<file path="config.mk">
export PLATFORM = asap7
export DESIGN_NAME = pifo_rank_enqueue
export DESIGN_NICKNAME = d
export VERILOG_FILES = /design/src/rtl/pifo_pkg.sv /design/src/rtl/pifo_flow_finish_table.sv /design/src/rtl/pifo_rank_enqueue.sv
export SDC_FILE = /design/constraint.sdc
export NUM_CORES = 1
export LEC_CHECK = 0
export ABC_AREA = 1
export BUFFER_PORTS_ARGS = -buffer_cell BUFx3_ASAP7_75t_R
export CORE_MARGIN = 1
export CORE_UTILIZATION = 60
export CORNER = BC
export DETAILED_ROUTE_END_ITERATION = 12
export PLACE_DENSITY_LB_ADDON = 0.12
export SLEW_MARGIN = 20
export SYNTH_ARGS = -nofsm -noshare
export SYNTH_HDL_FRONTEND = slang
export SYNTH_SLANG_ARGS = --single-unit
</file>
<file path="constraint.sdc">
# times in ps, capacitances in fF
create_clock -name clk -period 615 [get_ports clk]
set_input_delay 92.25 -clock clk [delete_from_list [all_inputs] [get_ports clk]]
set_output_delay 92.25 -clock clk [all_outputs]
set_load 0.5 [all_outputs]
</file>
<file path="src/rtl/pifo_pkg.sv">
// Shared definitions for the root PIFO element: field positions, widths,
// pack/unpack helpers and the wrap-aware rank comparison.
package pifo_pkg;

  localparam int BUFFER_ADDR_WIDTH = 12;
  localparam int PIFO_RANK_WIDTH   = 18;
  localparam int PIFO_ROOT_WIDTH   = 32;
  localparam int FLOW_ID_WIDTH     = 4;
  localparam int PKT_LEN_WIDTH     = 16;
  localparam int LEN_SHIFT         = 6;
  localparam int CLAMP_COUNT_WIDTH = 16;

  localparam int VALID_POS      = 31;
  localparam int OVERFLOW_POS   = 30;
  localparam int RANK_START_POS = 12;
  localparam int RANK_END_POS   = 29;

  // Extended rank: the epoch bit on top of the rank, so wrap-around is a plain add.
  localparam int EXT_WIDTH = PIFO_RANK_WIDTH + 1;

  typedef logic [EXT_WIDTH-1:0] ext_rank_t;

  typedef struct packed {
    logic                         valid;
    logic                         overflow;
    logic [PIFO_RANK_WIDTH-1:0]   rank;
    logic [BUFFER_ADDR_WIDTH-1:0] addr;
  } pifo_elem_t;

  function automatic logic [PIFO_ROOT_WIDTH-1:0] pack_elem(
    input ext_rank_t                    rank_ext,
    input logic [BUFFER_ADDR_WIDTH-1:0] addr
  );
    pifo_elem_t e;
    e.valid    = 1'b1;
    e.overflow = rank_ext[EXT_WIDTH-1];
    e.rank     = rank_ext[PIFO_RANK_WIDTH-1:0];
    e.addr     = addr;
    return e;
  endfunction

  function automatic pifo_elem_t unpack_elem(input logic [PIFO_ROOT_WIDTH-1:0] word);
    return pifo_elem_t'(word);
  endfunction

  // Serial-number compare: a is strictly after b within half the extended space.
  function automatic logic rank_after(input ext_rank_t a, input ext_rank_t b);
    ext_rank_t d;
    d = a - b;
    return ~d[EXT_WIDTH-1] & (d != '0);
  endfunction

endpackage

</file>
<file path="src/rtl/pifo_flow_finish_table.sv">
// Per-flow finish-time table: valid bit plus extended finish rank, one read
// and one write port; a same-cycle write to the read address is forwarded.
module pifo_flow_finish_table #(
  parameter int ADDR_WIDTH = 4,
  parameter int DATA_WIDTH = 19
) (
  input  logic                  clk,
  input  logic                  rstn,
  input  logic [ADDR_WIDTH-1:0] rd_addr,
  output logic                  rd_valid,
  output logic [DATA_WIDTH-1:0] rd_data,
  input  logic                  wr_en,
  input  logic [ADDR_WIDTH-1:0] wr_addr,
  input  logic [DATA_WIDTH-1:0] wr_data
);

  localparam int DEPTH = 1 << ADDR_WIDTH;

  logic [DEPTH-1:0]      valid_q;
  logic [DATA_WIDTH-1:0] finish_q [DEPTH];
  logic                  fwd_hit;

  always_ff @(posedge clk) begin
    if (!rstn) begin
      valid_q <= '0;
    end else if (wr_en) begin
      valid_q[wr_addr] <= 1'b1;
    end
  end

  // Finish values need no reset; the valid bits gate them.
  always_ff @(posedge clk) begin
    if (wr_en) begin
      finish_q[wr_addr] <= wr_data;
    end
  end

  assign fwd_hit = wr_en && (wr_addr == rd_addr);

  always_comb begin
    rd_valid = valid_q[rd_addr];
    rd_data  = finish_q[rd_addr];
    if (fwd_hit) begin
      rd_valid = 1'b1;
      rd_data  = wr_data;
    end
  end

endmodule

</file>
<file path="src/rtl/pifo_rank_enqueue.sv">
// Root PIFO feeder: assigns start-time-fair-queuing ranks per flow, inserts
// packed elements into the calendar and tracks virtual time from its pops.
module pifo_rank_enqueue
  import pifo_pkg::*;
#(
  parameter int BUFFER_ADDR_WIDTH = pifo_pkg::BUFFER_ADDR_WIDTH,
  parameter int PIFO_RANK_WIDTH   = pifo_pkg::PIFO_RANK_WIDTH,
  parameter int PIFO_ROOT_WIDTH   = pifo_pkg::PIFO_ROOT_WIDTH,
  parameter int FLOW_ID_WIDTH     = pifo_pkg::FLOW_ID_WIDTH,
  parameter int PKT_LEN_WIDTH     = pifo_pkg::PKT_LEN_WIDTH,
  parameter int LEN_SHIFT         = pifo_pkg::LEN_SHIFT
) (
  input  logic                         clk,
  input  logic                         rstn,
  input  logic                         s_desc_valid,
  output logic                         s_desc_ready,
  input  logic [BUFFER_ADDR_WIDTH-1:0] s_desc_buffer_addr,
  input  logic [FLOW_ID_WIDTH-1:0]     s_desc_flow_id,
  input  logic [PKT_LEN_WIDTH-1:0]     s_desc_pkt_len,
  input  logic                         s_calendar_full,
  input  logic                         s_pop_en,
  input  logic [PIFO_ROOT_WIDTH-1:0]   s_calendar_top,
  output logic [PIFO_ROOT_WIDTH-1:0]   m_axis_pifo_info_root,
  output logic                         m_axis_insert_en,
  output logic [PIFO_ROOT_WIDTH-1:0]   m_axis_global_pifo,
  output logic [CLAMP_COUNT_WIDTH-1:0] m_clamp_count
);

  localparam ext_rank_t CLAMP_SPAN  = ext_rank_t'(1 << (PIFO_RANK_WIDTH - 1));
  localparam ext_rank_t CLAMP_LIMIT = CLAMP_SPAN - ext_rank_t'(1);

  logic                         take;
  logic                         tbl_rd_valid;
  ext_rank_t                    tbl_rd_data;

  logic                         s1_valid;
  logic [BUFFER_ADDR_WIDTH-1:0] s1_addr;
  logic [FLOW_ID_WIDTH-1:0]     s1_flow;
  logic [PKT_LEN_WIDTH-1:0]     s1_len;
  logic                         s1_entry_valid;
  ext_rank_t                    s1_fin;

  logic [PIFO_RANK_WIDTH-1:0]   vt;
  logic                         vt_epoch;
  ext_rank_t                    vt_ext;

  ext_rank_t                    diff;
  logic                         ahead;
  logic                         clamp;
  logic [PKT_LEN_WIDTH-1:0]     len_cost;
  ext_rank_t                    cost_ext;
  ext_rank_t                    start_ext;
  ext_rank_t                    finish_ext;

  pifo_elem_t                   top_elem;
  logic                         unused_top_addr;

  assign s_desc_ready = ~s_calendar_full & rstn;
  assign take         = s_desc_valid & s_desc_ready;

  pifo_flow_finish_table #(
    .ADDR_WIDTH (FLOW_ID_WIDTH),
    .DATA_WIDTH (EXT_WIDTH)
  ) u_finish_table (
    .clk      (clk),
    .rstn     (rstn),
    .rd_addr  (s_desc_flow_id),
    .rd_valid (tbl_rd_valid),
    .rd_data  (tbl_rd_data),
    .wr_en    (s1_valid),
    .wr_addr  (s1_flow),
    .wr_data  (finish_ext)
  );

  // Stage 1: capture the descriptor with its (possibly forwarded) flow state.
  always_ff @(posedge clk) begin
    if (!rstn) begin
      s1_valid       <= 1'b0;
      s1_addr        <= '0;
      s1_flow        <= '0;
      s1_len         <= '0;
      s1_entry_valid <= 1'b0;
      s1_fin         <= '0;
    end else begin
      s1_valid <= take;
      if (take) begin
        s1_addr        <= s_desc_buffer_addr;
        s1_flow        <= s_desc_flow_id;
        s1_len         <= s_desc_pkt_len;
        s1_entry_valid <= tbl_rd_valid;
        s1_fin         <= tbl_rd_data;
      end
    end
  end

  assign vt_ext = {vt_epoch, vt};

  // Stage 2: start = max(finish, vt) in serial order, bounded to half a window ahead.
  always_comb begin
    diff      = s1_fin - vt_ext;
    ahead     = s1_entry_valid & rank_after(s1_fin, vt_ext);
    clamp     = ahead & (diff >= CLAMP_SPAN);
    len_cost  = s1_len >> LEN_SHIFT;
    cost_ext  = (len_cost == '0) ? ext_rank_t'(1) : ext_rank_t'(len_cost);
    start_ext = vt_ext;
    if (clamp) begin
      start_ext = vt_ext + CLAMP_LIMIT;
    end else if (ahead) begin
      start_ext = s1_fin;
    end
    finish_ext = start_ext + cost_ext;
  end

  assign m_axis_insert_en      = s1_valid;
  assign m_axis_pifo_info_root = s1_valid ? pack_elem(start_ext, s1_addr) : '0;

  assign top_elem        = unpack_elem(s_calendar_top);
  assign unused_top_addr = ^top_elem.addr;

  // Pops update vt at the edge, so a concurrent stage 2 still sees the old value.
  always_ff @(posedge clk) begin
    if (!rstn) begin
      vt       <= '0;
      vt_epoch <= 1'b0;
    end else if (s_pop_en && top_elem.valid) begin
      vt       <= top_elem.rank;
      vt_epoch <= top_elem.overflow;
    end
  end

  assign m_axis_global_pifo = {1'b0, vt_epoch, vt, {BUFFER_ADDR_WIDTH{1'b0}}};

  always_ff @(posedge clk) begin
    if (!rstn) begin
      m_clamp_count <= '0;
    end else if (s1_valid && clamp && (m_clamp_count != '1)) begin
      m_clamp_count <= m_clamp_count + 1'b1;
    end
  end

endmodule

</file>
## After elaboration in Yosys (flattened, before gate mapping)

Memory sizes are Yosys's and may differ from the RTL's. A register that Yosys moved wholly into a read port is not among the register bits.
Index checks and enable logic that the tools add are counted.

- Flip-flop bits (word level): 85
- Memory bits (writable): 304
- Input bits: 69
- Output and inout bits: 82
- Word-level logic and storage cells: 47
- Memories kept: 1

Memories:

| name | depth | bits a word | read ports | clocked after Yosys merged registers in | write ports | line | text |
|---|---|---|---|---|---|---|---|
| u_finish_table.finish_q | 16 | 19 | 1 | 1 | 1 | pifo_flow_finish_table.sv:20 | `logic [DATA_WIDTH-1:0] finish_q [DEPTH];` |

- Add/subtract/negate cells: 4
- Order comparisons: 4
- Eq/ne operators: 2
- Mux-type cells: 11
- Bitwise logic cells: 8
- Reduce and logical (&&, ||, !) cells: 8

Operators by type and width:

| operator | count |
|---|---|
| 2-to-1 mux 19 bit | 2 |
| 2-to-1 mux 32 bit | 1 |
| adder 19 x 10 -> 19 bit | 1 |
| adder 19 x 17 -> 19 bit, second input constant | 1 |
| >= comparator 19 x 18 -> 1 bit, second input constant | 1 |
| nonzero test 19 bit | 1 |
| subtractor 19 bit | 1 |
| adder 16 x 1 -> 16 bit, second input constant | 1 |
| zero test 16 bit | 1 |
| != test 16 bit, second input constant | 1 |
| OR 16 bit | 1 |
| less-than comparator 4 x 5 -> 1 bit, second input constant | 2 |
| 2-to-1 mux 10 bit | 1 |
| bitwise AND 1 bit | 5 |
| logical AND 1 bit | 5 |
| 2-to-1 mux 1 bit | 5 |
| binary-select mux 1 bit (select 4 bit) | 1 |
| demux 1 bit (select 4 bit) | 1 |
| == test 4 bit | 1 |
| >= comparator 4 x 1 -> 1 bit, second input constant | 1 |
| inverter 1 bit | 2 |
| zero test 1 bit | 1 |

## Logic depth before layout (Yosys ltp)

Gate-level depths: netlist of run 1.

- Depth after elaboration: 7
- Gate-level depth with buffers: 29

## By module

From an unflattened synthesis of run 1, not the netlist that was laid out.

- Cells, all modules: 2924
- Area total of the unflattened synthesis: 345.838 µm²

Modules (own cells, without submodules):

| module | instances | cells an instance | area each (µm²) | sequential area each (µm²) |
|---|---|---|---|---|
| pifo_flow_finish_table | 1 | 1885 | 230.495 | 93.312 |
| pifo_rank_enqueue | 1 | 1039 | 115.342 | 23.911 |

## Worst setup path before layout of run 1

No wires, ideal clock.

- Path type: flip-flop to flip-flop
- Start point: reg s1_fin[0] (read register of u_finish_table.finish_q)
- End point: mem u_finish_table.finish_q[10][17]
- Library setup time: 15.3 ps
- Arrival: 446.3 ps
- Data required time: 599.7 ps
- Path slack: 153.4 ps
- Stages on the path, launching flop included: 26
- Path buffers: 2
- Clock period less this slack: 461.6 ps
- Path through: DFFHQNx1 > INVx1 > NOR2x1 > NOR2x1 > NOR2x1 > OAI21x1 > AOI21x1 > OAI21x1 > XOR2x2 > NOR2x2 > INVx2 > OAI21x1 > BUFx6f > NOR2x2 > NOR2x2 > NAND2x2 > XOR2x2 > NOR2x2 > NAND2x2 > NAND2x2 > INVx2 > OAI21x1 > AOI21x1 > NOR2x2 > BUFx6f > AOI21x1

- Longest elaborated chain between the ends: 7
- Elaborated cells between the ends (all ways): 10

Ends and longest elaborated chain:

| what | line | text |
|---|---|---|
| from (decl) | pifo_rank_enqueue.sv:41 | `ext_rank_t s1_fin;` |
| branches (longest 5 deep; another with subtractor 19 bit) | - |  |
| 2-to-1 mux 19 bit * | pifo_rank_enqueue.sv:106 | `if (clamp) begin` |
| adder 19 x 10 -> 19 bit * | pifo_rank_enqueue.sv:111 | `finish_ext = start_ext + cost_ext;` |
| to (decl) | pifo_flow_finish_table.sv:20 |  |

Every way passes the cells marked *.

## Final worst setup path of run 1

- Start point: reg vt[8]
- End point: out m_axis_pifo_info_root[15]

- Longest elaborated chain between the ends: 7
- Elaborated cells between the ends (all ways): 10

Ends and longest elaborated chain:

| what | line | text |
|---|---|---|
| from (decl) | pifo_rank_enqueue.sv:43 | `logic [PIFO_RANK_WIDTH-1:0] vt;` |
| from (signal assigned) | pifo_rank_enqueue.sv:126 | `vt <= top_elem.rank;` |
| subtractor 19 bit * | pifo_pkg.sv:49, pifo_rank_enqueue.sv:100 |  |
| branches (longest 4 deep; another with >= comparator 19 x 18 -> 1 bit) | - |  |
| 2-to-1 mux 19 bit * | pifo_rank_enqueue.sv:106 |  |
| 2-to-1 mux 32 bit * | pifo_rank_enqueue.sv:115 | `assign m_axis_pifo_info_root = s1_valid ? pack_elem(start_ext, s1_addr) : '0;` |
| to (decl) | pifo_rank_enqueue.sv:23 | `output logic [PIFO_ROOT_WIDTH-1:0] m_axis_pifo_info_root,` |

Marks and branches as above.

==> results of run 1 <==
Yosys cell counts, types with 30 or more instances:
library cell	count
OAI21x1	69
AND2x2	221
NOR2x1	304
OA21x2	50
BUFx2	145
AOI21x1	231
NAND2x1	169
INVx1	189
AND3x1	69
XOR2x2	50
DFFHQNx1	402
AO21x1	564
OA211x2	30
per-stage QoR:
stage	utilization (%)	power (mW)	instance area, µm²	cells
after floorplan	-	1.93	335	2735
after global placement	60.4	1.98	334	2841
after detailed placement	60.4	1.99	334	2841
after CTS	62.2	2.72	344	2881
after global routing	62.2	2.79	344	2881
final	62.2	2.72	344	2881
final cells by class:
type / instances / area (µm²) / area share (%)
multi-input cells: 1907 / 190 / 55.2
flip-flops and latches: 402 / 117 / 34.1
repair buffers: 134 / 11.8 / 3.44
inverters: 211 / 9.70 / 2.82
clock buffers: 32 / 8.28 / 2.41
well taps: 174 / 5.07 / 1.48
clock inverters: 8 / 1.39 / 0.403
tie cells: 13 / 0.569 / 0.165
power groups by stage:
stage	clock network [mW]	registers (mW)	logic, mW
after floorplan	0	1.26	0.671
after global placement	0	1.27	0.708
after detailed placement	0	1.27	0.714
after CTS	0.766	1.24	0.717
after global routing	0.793	1.24	0.749
final	0.762	1.24	0.720
per-layer routing:
metal | track usage (%) | routed length (µm) | vias up
M7 | 0 | 0 | -
M1 | - | - | 8886
M6 | 0 | 0 | 0
M2 | 31.2 | 2770 | 12800
M5 | 2.34 | 208 | 0
M4 | 2.07 | 664 | 150
M3 | 27.9 | 3620 | 1243
flip-flops by register name (all words and copies together), names as in the netlist, 4 cells and up:
signal,count
s1_flow,4
m_clamp_count,16
s1_fin,19
s1_len,10
u_finish_table.finish_q,304
s1_addr,12
u_finish_table.valid_q,16
vt,18
worst paths after layout:
| kind | start | endpoint | slack, ps | cells past startpoint |
|---|---|---|---|---|
| worst max-delay path | vt[8]$_SDFFE_PN0P_ | m_axis_pifo_info_root[15] | 29 | 16 |
| worst min-delay path | s_desc_buffer_addr[2] | s1_addr[2]$_SDFFE_PN0P_ | 28 | 2 |
| worst max register to register | vt[8]$_SDFFE_PN0P_ | u_finish_table.finish_q[14][9]$_DFFE_PP_ | 31 | 21 |
| worst min register to register | u_finish_table.valid_q[0]$_SDFFE_PN0P_ | u_finish_table.valid_q[0]$_SDFFE_PN0P_ | 38 | 1 |
cells by family after synthesis:
| logic type | count (synthesis) | share of synthesized area (%) |
|---|---|---|
| AOI/OAI and AO/OA | 987 | 29.6 |
| xor gates and xnor gates | 63 | 3.03 |
| adders and majority gates | 2 | 0.100 |
| buffers and inverters | 413 | 8.15 |
| DFF | 402 | 35.1 |
| other | 1 | 0.0131 |
| and+or+nand+nor | 855 | 24.0 |
critical path, cell delays in order (launching register included):
cell and delay [ps]:
DFFHQNx1 65, XOR2x2 46, NOR2x2 13, INVx1 9, OAI21x1 14, AOI21x1 25, OAI21x1 10, XOR2x2 51
NOR2x2 21, INVx2 9, OAI21x1 8, BUFx6f 25, NOR2x2 32, NAND2x1 21, NAND2x1 22, AND2x2 18
BUFx3 13
==> results by group, run 1 <==
Timing
  – Slack of the critical path: 28.6 ps
  – Fmax: 1.71 GHz
  – Slew margin rel.: 25.2%
  – Final Setup Violations: 0
  – Tcrit/Tclk final: 95.3%
  – Slew Viols, Final: 0
  – Least-Margin Pin Slew: 239 ps
  – Hold slack: 28.2 ps
  – RSZ-0062 raised after global routing: false
  – Count of final hold-check violations: 0
  – Final setup TNS: 0 ps
  – Min Tclk post-route: 586 ps
  – Max Clock Skew: 10.5 ps

Route
  – DRC: 0
  – Routed vias/inst: 8.00
  – Drt initial violations: 387
  – DR WL/cell: 2.52 µm
  – Post-Route WL: 7260 µm
  – Via count: 23.0k
  – First-pass detailed-route iteration total: 5
  – DRT antenna net count: 0

CTS
  – Level count of the clock H-tree: 1
  – CTS Buf Count: 22
  – Clk buf depth: 3
  – Root Driver: BUFx8
  – Post-cts sizing count: 0
  – Worst-Skew Late Latency: 76 ps
  – Clk pin slew, worst setup/hold paths: 16 ps
  – CTS Hold Bufs: 0
  – TritonCTS clock tree: built
  – Clock sink count: 402
  – Post-CTS setup buffer count: 0

Yosys
  – Prevailing post-synth register cell: DFFHQNx1
  – Cell area after synthesis: 334 µm²
  – Synth area leader: DFFHQNx1
  – Ys async rst share: 0%
  – Sequential-to-total area share from yosys stat: 35.1%
  – Post-synthesis cell type count: 39
  – Synth Register Bits: 402
  – Average size of a mapped cell: 0.123 µm²
  – Post-Syn Instances: 2723
  – Largest cells by area after synthesis: DFFHQNx1 (35%), AO21x1 (15%), AOI21x1 (8.1%)
  – Share of the synthesized area in the top cell type: 35.1%
  – Total number of yosys warnings: 1

Layout
  – Most frequent cells in the layout: AO21x1 (564), DFFHQNx1 (402), NOR2x1 (304)
  – Area Overhead vs Synth: 2.87%
  – Layout cell share with drive strength beyond 1: 23.2%
  – Final nets: 2761
  – Commonest non-fill, non-tap cell in the layout: AO21x1
  – Fillers: 2904
  – Ant. Diodes: 0

Power and ir drop
  – Pwr/cell area: 7920 nW/µm²
  – Clock Power Share: 28.0%
  – Leak pwr: 223 nW
  – Switch share: 31.3%
  – Combinational Power Share: 26.5%
  – Worst VDD drop: 0.00350 V
  – Internal power: 1.87 mW
  – Sw Pwr: 851 µW
  – Sequential Power Share: 45.5%

Place
  – Dpl hpwl: 4890 µm
  – Port bufs: 119
  – Routability cong.: 0.631
  – DP Worst Slack: 52.5 ps

Floorplanning
  – DIE AREA: 655 µm²
  – Core region area: 553 µm²
  – Io pins: 151
  – Starting Density: 60.4%
  – Die Y: 25.6 µm
  – FP Rows: 87
  – Die X: 25.6 µm

Setup path
  – Worst setup EP type: output port
  – CP Max Fanout: 30
  – Setup CP Type: reg -> out
  – Crit path arrival time: 494 ps
  – CP Launch Type: register
  – Worst EP required: 523 ps

Job
  – Max_cap viols: 0

Global routing
  – GRT overflow: 0
  – Largest net degree at the start of global routing: 84
  – Wire length of the first global-routing pass: 11100 µm
  – Gr usage total: 13.2%
  – Vias in the first global route: 21.2k

Min path
  – Hold crit path type: in -> reg

Status
  – Status: finished clean
(Power assumes the default switching activity.)
==> inputs of run 2 (changes only) <==
--- a/config.mk
+++ b/config.mk
@@ -7,11 +7,10 @@
 export LEC_CHECK = 0
 export ABC_AREA = 1
 export BUFFER_PORTS_ARGS = -buffer_cell BUFx3_ASAP7_75t_R
-export CORE_MARGIN = 1
 export CORE_UTILIZATION = 60
 export CORNER = BC
 export DETAILED_ROUTE_END_ITERATION = 12
-export PLACE_DENSITY_LB_ADDON = 0.12
+export PLACE_DENSITY = 0.81
 export SLEW_MARGIN = 20
 export SYNTH_ARGS = -nofsm -noshare
 export SYNTH_HDL_FRONTEND = slang
==> run 2 against run 1 <==
Net effect:
- via count is 1.7% higher
- largest power group unchanged
- worst hold slack better by 0.071 ps
- highest routed layer unchanged
- critical path type unchanged
- die area stayed put
- largest cell class unchanged
==> results by group, run 2 (synthesis gave the netlist of run 1 again) <==
Status
  – Status: finished clean

Timing
  – Tcrit/Tclk final: 95.7%
  – Slew margin rel.: 40.4%
  – Final setup TNS: 0 ps
  – Count of final hold-check violations: 0
  – RSZ-0062 raised after global routing: false
  – Final Setup Violations: 0
  – Least-Margin Pin Slew: 191 ps
  – Min Tclk post-route: 588 ps
  – Slew Viols, Final: 0
  – Fmax: 1.70 GHz
  – Max Clock Skew: 9.91 ps

Setup path
  – Worst Reg-to-Reg Cells: 23
  – Crit path arrival time: 496 ps
  – Crit path largest cell delay: 67 ps
  – WP buf/inv: 2
  – Worst setup EP type: output port
  – CP Launch Type: register
  – Reg2Reg Setup Slack: 33 ps
  – Worst EP required: 523 ps
  – CP Max Fanout: 14
  – Critical-path top delay cell: DFFHQNx1
  – Critical Path Stages: 16
  – Reg2Reg Capture Point: u_finish_table.finish_q[1][17]$_DFFE_PP_
  – CP Cell Sequence: XOR2x2, NOR2x2, NAND2x1, OAI21x1, NAND2x1, NAND2x2, NAND2x1, NAND3x1, NOR2x2, INVx2, OAI21x1, NOR2x2, NAND2x1, NAND2x1, AND2x2, BUFx3
  – Critical Path Most Common Cell: NAND2x1
  – Reg2Reg Launch Point: vt[4]$_SDFFE_PN0P_
  – CP delay by family, top: simple AND/OR/NAND/NOR gates
  – Setup CP Type: reg -> out

Floorplanning
  – Core region area: 553 µm²
  – Die X: 25.6 µm
  – Die Y: 25.6 µm
  – FP Rows: 87
  – Io pins: 151
  – DIE AREA: 655 µm²
  – Starting Density: 60.4%

CTS
  – Clock sink count: 402
  – CTS Buf Count: 22
  – Post-cts sizing count: 0
  – Root Driver: BUFx8
  – CTS Hold Bufs: 0
  – Level count of the clock H-tree: 1
  – Clk pin slew, worst setup/hold paths: 21 ps
  – Post-CTS setup buffer count: 0
  – TritonCTS clock tree: built
  – Clk buf depth: 3
  – Worst-Skew Late Latency: 75 ps

Route
  – Drt initial violations: 399
  – Routed vias/inst: 8.13
  – First-pass detailed-route iteration total: 4
  – Via count: 23.4k
  – M4 routed WL: 816 µm
  – DRC: 0
  – Wire length on M2: 2530 µm
  – DR WL/cell: 2.52 µm
  – Post-Route WL: 7280 µm
  – DRT antenna net count: 0
  – DR WL M3: 3750 µm

Layout
  – Area Overhead vs Synth: 2.95%
  – Register area: 117 µm²
  – Largest regs: u_finish_table.finish_q: 304 flops, s1_fin: 19 flops, vt: 18 flops
  – Most flop-heavy register: u_finish_table.finish_q
  – Non-Filler Instances: 2882
  – Layout cell share with drive strength beyond 1: 23.2%
  – Fillers: 2717
  – Max reg flops: 304
  – Multi-input gate area: 190 µm²
  – Commonest non-fill, non-tap cell in the layout: AO21x1
  – Most frequent cells in the layout: AO21x1 (564), DFFHQNx1 (402), NOR2x1 (304)
  – Final nets: 2766
  – Ant. Diodes: 0

Place
  – Placed cells: 2846
  – Dpl hpwl: 4890 µm
  – Port bufs: 119
  – Routability cong.: 0.641

Global routing
  – Largest net degree at the start of global routing: 96
  – Gr usage total: 13.2%
  – Wire length of the first global-routing pass: 11100 µm
  – Vias in the first global route: 21.4k
  – GRT overflow: 0

Power and ir drop
  – Sequential Power Share: 45.3%
  – Leak pwr: 223 nW
  – Pwr/cell area: 7950 nW/µm²
  – Worst VDD drop: 0.00310 V
  – Sw Pwr: 836 µW
  – Clock Power Share: 28.2%
  – Switch share: 30.6%
  – Combinational Power Share: 26.5%
  – Internal power: 1.90 mW

Min path
  – Hold Path Sink: s1_len[10]$_SDFFE_PN0P_
  – Hold path start: s_desc_pkt_len[10]
  – Hold depth: 2
  – Hold crit path type: in -> reg

Job
  – Max_cap viols: 0
[run 2: cell types whose count changed in the layout (fill, tap and decap cells not counted), sizes merged]
cell     change
BUF          +4
CKINVDC      -1
INV          -2
[run 2: power groups by stage]
stage                     sequential [mW]  clock, mW  combinational [mW]
after floorplan                      1.26          0               0.671
after global placement               1.27          0               0.708
after detailed placement             1.27          0               0.717
after CTS                            1.24      0.771               0.720
after global routing                 1.24      0.797               0.752
final                                1.24      0.771               0.725
[run 2: metrics by stage]
| stage | hold WS (ps) | setup WS (ps) | instance area [µm²] | utilization (%) | power [mW] |
|---|---|---|---|---|---|
| 2_1_floorplan | 36.9 | 153 | 335 | - | 1.93 |
| 3_3_place_gp | 38.0 | 53.3 | 334 | 60.5 | 1.98 |
| 3_5_place_dp | 38.0 | 47.4 | 334 | 60.5 | 1.99 |
| 4_1_cts | 28.3 | 25.8 | 344 | 62.2 | 2.73 |
| 5_1_grt | 27.5 | 8.68 | 344 | 62.2 | 2.79 |
| 6_report | 28.3 | 26.5 | 344 | 62.2 | 2.74 |
[run 2: layout make-up]
| class | instances | share of cell area [%] |
|---|---|---|
| sequential | 402 | 34.1 |
| multi-input combinational | 1907 | 55.1 |
| timing repair buffer | 139 | 3.55 |
| tie | 13 | 0.165 |
| tap | 174 | 1.47 |
| inverter | 211 | 2.82 |
| clock inverter | 5 | 0.199 |
| clock buffer | 31 | 2.58 |
[run 2: worst register-to-register path: stages, from the launching register on]
cell and delay [ps]:
DFFHQNx1 67, XOR2x2 48, NOR2x2 17, NAND2x1 18
OAI21x1 19, NAND2x1 19, NAND2x2 12, NAND2x1 15
NAND3x1 13, NOR2x2 12, INVx2 7, OAI21x1 50
NOR2x2 45, NAND2x1 24, NAND2x2 14, XOR2x2 36
NOR2x2 15, NAND2x2 16, NAND2x2 12, INVx2 7
OAI21x1 14, AOI21x1 20, NOR2x2 34, AOI21x1 32
[run 2: layer usage]
layer  GRT usage, %  vias to the layer above  share of wire, %
M7                0                        -                 0
M4             1.93                      169                11
M6                0                        0                 0
M5             2.17                        0               2.5
M2             30.4                    12800                35
M3             28.9                     1593                52
M1                -                     8892                 -
[run 2: worst max-delay path by stage]
stage,startpoint,endpoint
final,vt[4]$_SDFFE_PN0P_,m_axis_pifo_info_root[15]
after global routing,vt[4]$_SDFFE_PN0P_,m_axis_pifo_info_root[15]
after CTS,vt[4]$_SDFFE_PN0P_,m_axis_pifo_info_root[15]
after detailed placement,vt[3]$_SDFFE_PN0P_,u_finish_table.finish_q[2][17]$_DFFE_PP_
after global placement,vt[4]$_SDFFE_PN0P_,u_finish_table.finish_q[0][17]$_DFFE_PP_
after floorplan,s1_fin[0]$_SDFFE_PN0P_,u_finish_table.finish_q[10][17]$_DFFE_PP_
==> inputs of run 3 (changes only) <==
--- a/config.mk
+++ b/config.mk
@@ -7,6 +7,7 @@
 export LEC_CHECK = 0
 export ABC_AREA = 1
 export BUFFER_PORTS_ARGS = -buffer_cell BUFx3_ASAP7_75t_R
+export CORE_ASPECT_RATIO = 0.6
 export CORE_UTILIZATION = 60
 export CORNER = BC
 export DETAILED_ROUTE_END_ITERATION = 12
==> run 3 against run 2 <==
Net effect:
- first-iteration DRC count grew 11%
- worst hold slack gained 5.9 ps
- register-to-register slack gained 5 ps
- final cell count shrank 0.42%
- sequential cell count is the same
- cell area shrank 0.45%
- global-route usage grew 0.083 points
- total power shrank 2.9%
- sequential power is essentially flat
- largest cell class unchanged
- largest power group unchanged
==> results by group, run 3 (synthesis gave the netlist of run 1 again) <==
Job
  – Max_cap viols: 0

Setup path
  – Crit path arrival time: 490 ps
  – CP Launch Type: register
  – Worst setup EP type: output port
  – CP Max Fanout: 30
  – Worst Reg-to-Reg Cells: 22
  – Reg2Reg Capture Point: u_finish_table.finish_q[13][9]$_DFFE_PP_
  – Reg2Reg Setup Slack: 37 ps
  – Reg2Reg Launch Point: vt[4]$_SDFFE_PN0P_
  – Setup CP Type: reg -> out
  – Worst EP required: 523 ps

Global routing
  – GRT overflow: 0
  – Gr usage total: 13.2%
  – Wire length of the first global-routing pass: 11400 µm
  – Largest net degree at the start of global routing: 110
  – Vias in the first global route: 21.5k

Place
  – Placed cells: 2836
  – DP Worst Slack: 58.3 ps
  – Routability cong.: 0.645
  – Port bufs: 119
  – Dpl hpwl: 5190 µm

CTS
  – Level count of the clock H-tree: 1
  – TritonCTS clock tree: built
  – Post-cts sizing count: 0
  – CTS Buf Count: 19
  – Worst-Skew Late Latency: 72 ps
  – Clk pin slew, worst setup/hold paths: 17 ps
  – Clock sink count: 402
  – CTS Hold Bufs: 0
  – Root Driver: BUFx8
  – Post-CTS setup buffer count: 0
  – Clk buf depth: 3

Timing
  – Final setup TNS: 0 ps
  – RSZ-0062 raised after global routing: false
  – Fmax: 1.72 GHz
  – Least-Margin Pin Slew: 242 ps
  – Slew margin rel.: 24.3%
  – Final Setup Violations: 0
  – Slack of the critical path: 32.4 ps
  – Min Tclk post-route: 583 ps
  – Tcrit/Tclk final: 94.7%
  – Max Clock Skew: 10.5 ps
  – Slew Viols, Final: 0
  – Count of final hold-check violations: 0

Layout
  – Max reg flops: 304
  – Most flop-heavy register: u_finish_table.finish_q
  – Ant. Diodes: 0
  – Final nets: 2761
  – Area Overhead vs Synth: 2.49%
  – Layout cell share with drive strength beyond 1: 23.1%
  – Most frequent cells in the layout: AO21x1 (564), DFFHQNx1 (402), NOR2x1 (304)
  – Non-Filler Instances: 2870
  – Final Util: 62.3%
  – Commonest non-fill, non-tap cell in the layout: AO21x1
  – Largest regs: u_finish_table.finish_q: 304 flops, s1_fin: 19 flops, vt: 18 flops

Min path
  – Hold path start: s_desc_pkt_len[10]
  – Hold depth: 2
  – Hold crit path type: in -> reg
  – Hold Path Sink: s1_len[10]$_SDFFE_PN0P_

Power and ir drop
  – Pwr/cell area: 7760 nW/µm²
  – Leak pwr: 222 nW
  – Worst VDD drop: 0.00439 V
  – Power, Total: 2.66 mW

Route
  – Drt initial violations: 443
  – DR WL/cell: 2.57 µm
  – Via count: 23.8k
  – DRC: 0
  – Post-Route WL: 7390 µm
  – First-pass detailed-route iteration total: 4
  – Routed vias/inst: 8.31
  – DRT antenna net count: 0

Floorplanning
  – Starting Density: 60.8%
  – FP Rows: 67
  – Io pins: 151
  – Core region area: 550 µm²
  – DIE AREA: 658 µm²
  – Die Y: 20.3 µm
  – Die X: 32.5 µm

Status
  – Status: finished clean
[run 3: cell count changes in the layout (fill, tap and decap cells not counted), moves of 2 or more]
cell / delta
BUFx4f: +3
BUFx3: -5
INVx5: +2
BUFx16f: -2
INVx3: -3
BUFx12: -2
BUFx2: +2
[run 3: final cells by class]
class | instances | area (µm²)
Sequential cell | 402 | 117
Tap cell | 168 | 4.90
Fill cell | 2753 | 207
Timing Repair Buffer | 137 | 12.6
Clock inverter | 2 | 0.204
Inverter | 211 | 9.70
Clock buffer | 30 | 7.64
Multi-Input combinational cell | 1907 | 190
Tie cell | 13 | 0.569
[run 3: report_power, final]
group | total, mW | internal (mW) | switching (mW)
clock | 0.689 | 0.348 | 0.341
combinational | 0.729 | 0.321 | 0.408
sequential | 1.24 | 1.16 | 0.0790
total | 2.66 | 1.83 | 0.828
[run 3: how the worst max path moves through the flow]
stage,slack [ps],cells after the start,end,startpoint
2_1_floorplan,153,25,u_finish_table.finish_q[10][17]$_DFFE_PP_,s1_fin[0]$_SDFFE_PN0P_
3_3_place_gp,65,21,u_finish_table.finish_q[8][13]$_DFFE_PP_,vt[9]$_SDFFE_PN0P_
3_5_place_dp,58,21,u_finish_table.finish_q[8][13]$_DFFE_PP_,vt[9]$_SDFFE_PN0P_
4_1_cts,35,15,m_axis_pifo_info_root[15],vt[9]$_SDFFE_PN0P_
5_1_grt,18,15,m_axis_pifo_info_root[15],vt[9]$_SDFFE_PN0P_
6_report,32,15,m_axis_pifo_info_root[15],vt[9]$_SDFFE_PN0P_
[run 3: routing by layer]
layer	routed length, µm	vias up	share of wire, %	GRT usage, %
M7	0	-	0	0
M6	0	0	0	0
M5	154	0	2.1	1.41
M4	1130	193	15	3.63
M3	3260	1890	44	24.6
M2	2840	12900	38	35.2
M1	-	8882	-	-
[run 3: stage by stage]
step	cell area (µm²)	hold WS [ps]
4_1_cts	342	31.0
5_1_grt	342	30.2
3_5_place_dp	334	38.2
3_3_place_gp	334	37.8
2_1_floorplan	335	36.9
6_report	342	34.2
[run 3: worst max-delay path, cell delays in order (launching register included)]
cell      delay [ps]
DFFHQNx1          70
XOR2x2            48
NOR2x2            13
AOI21x1           24
OAI21x1           25
AO21x1            26
OR2x2             19
NAND3x1           15
INVx2             15
OAI21x1            9
BUFx6f            27
NOR2x2            33
NAND2x1           30
NAND2x1           16
AND2x2            19
BUFx3             13
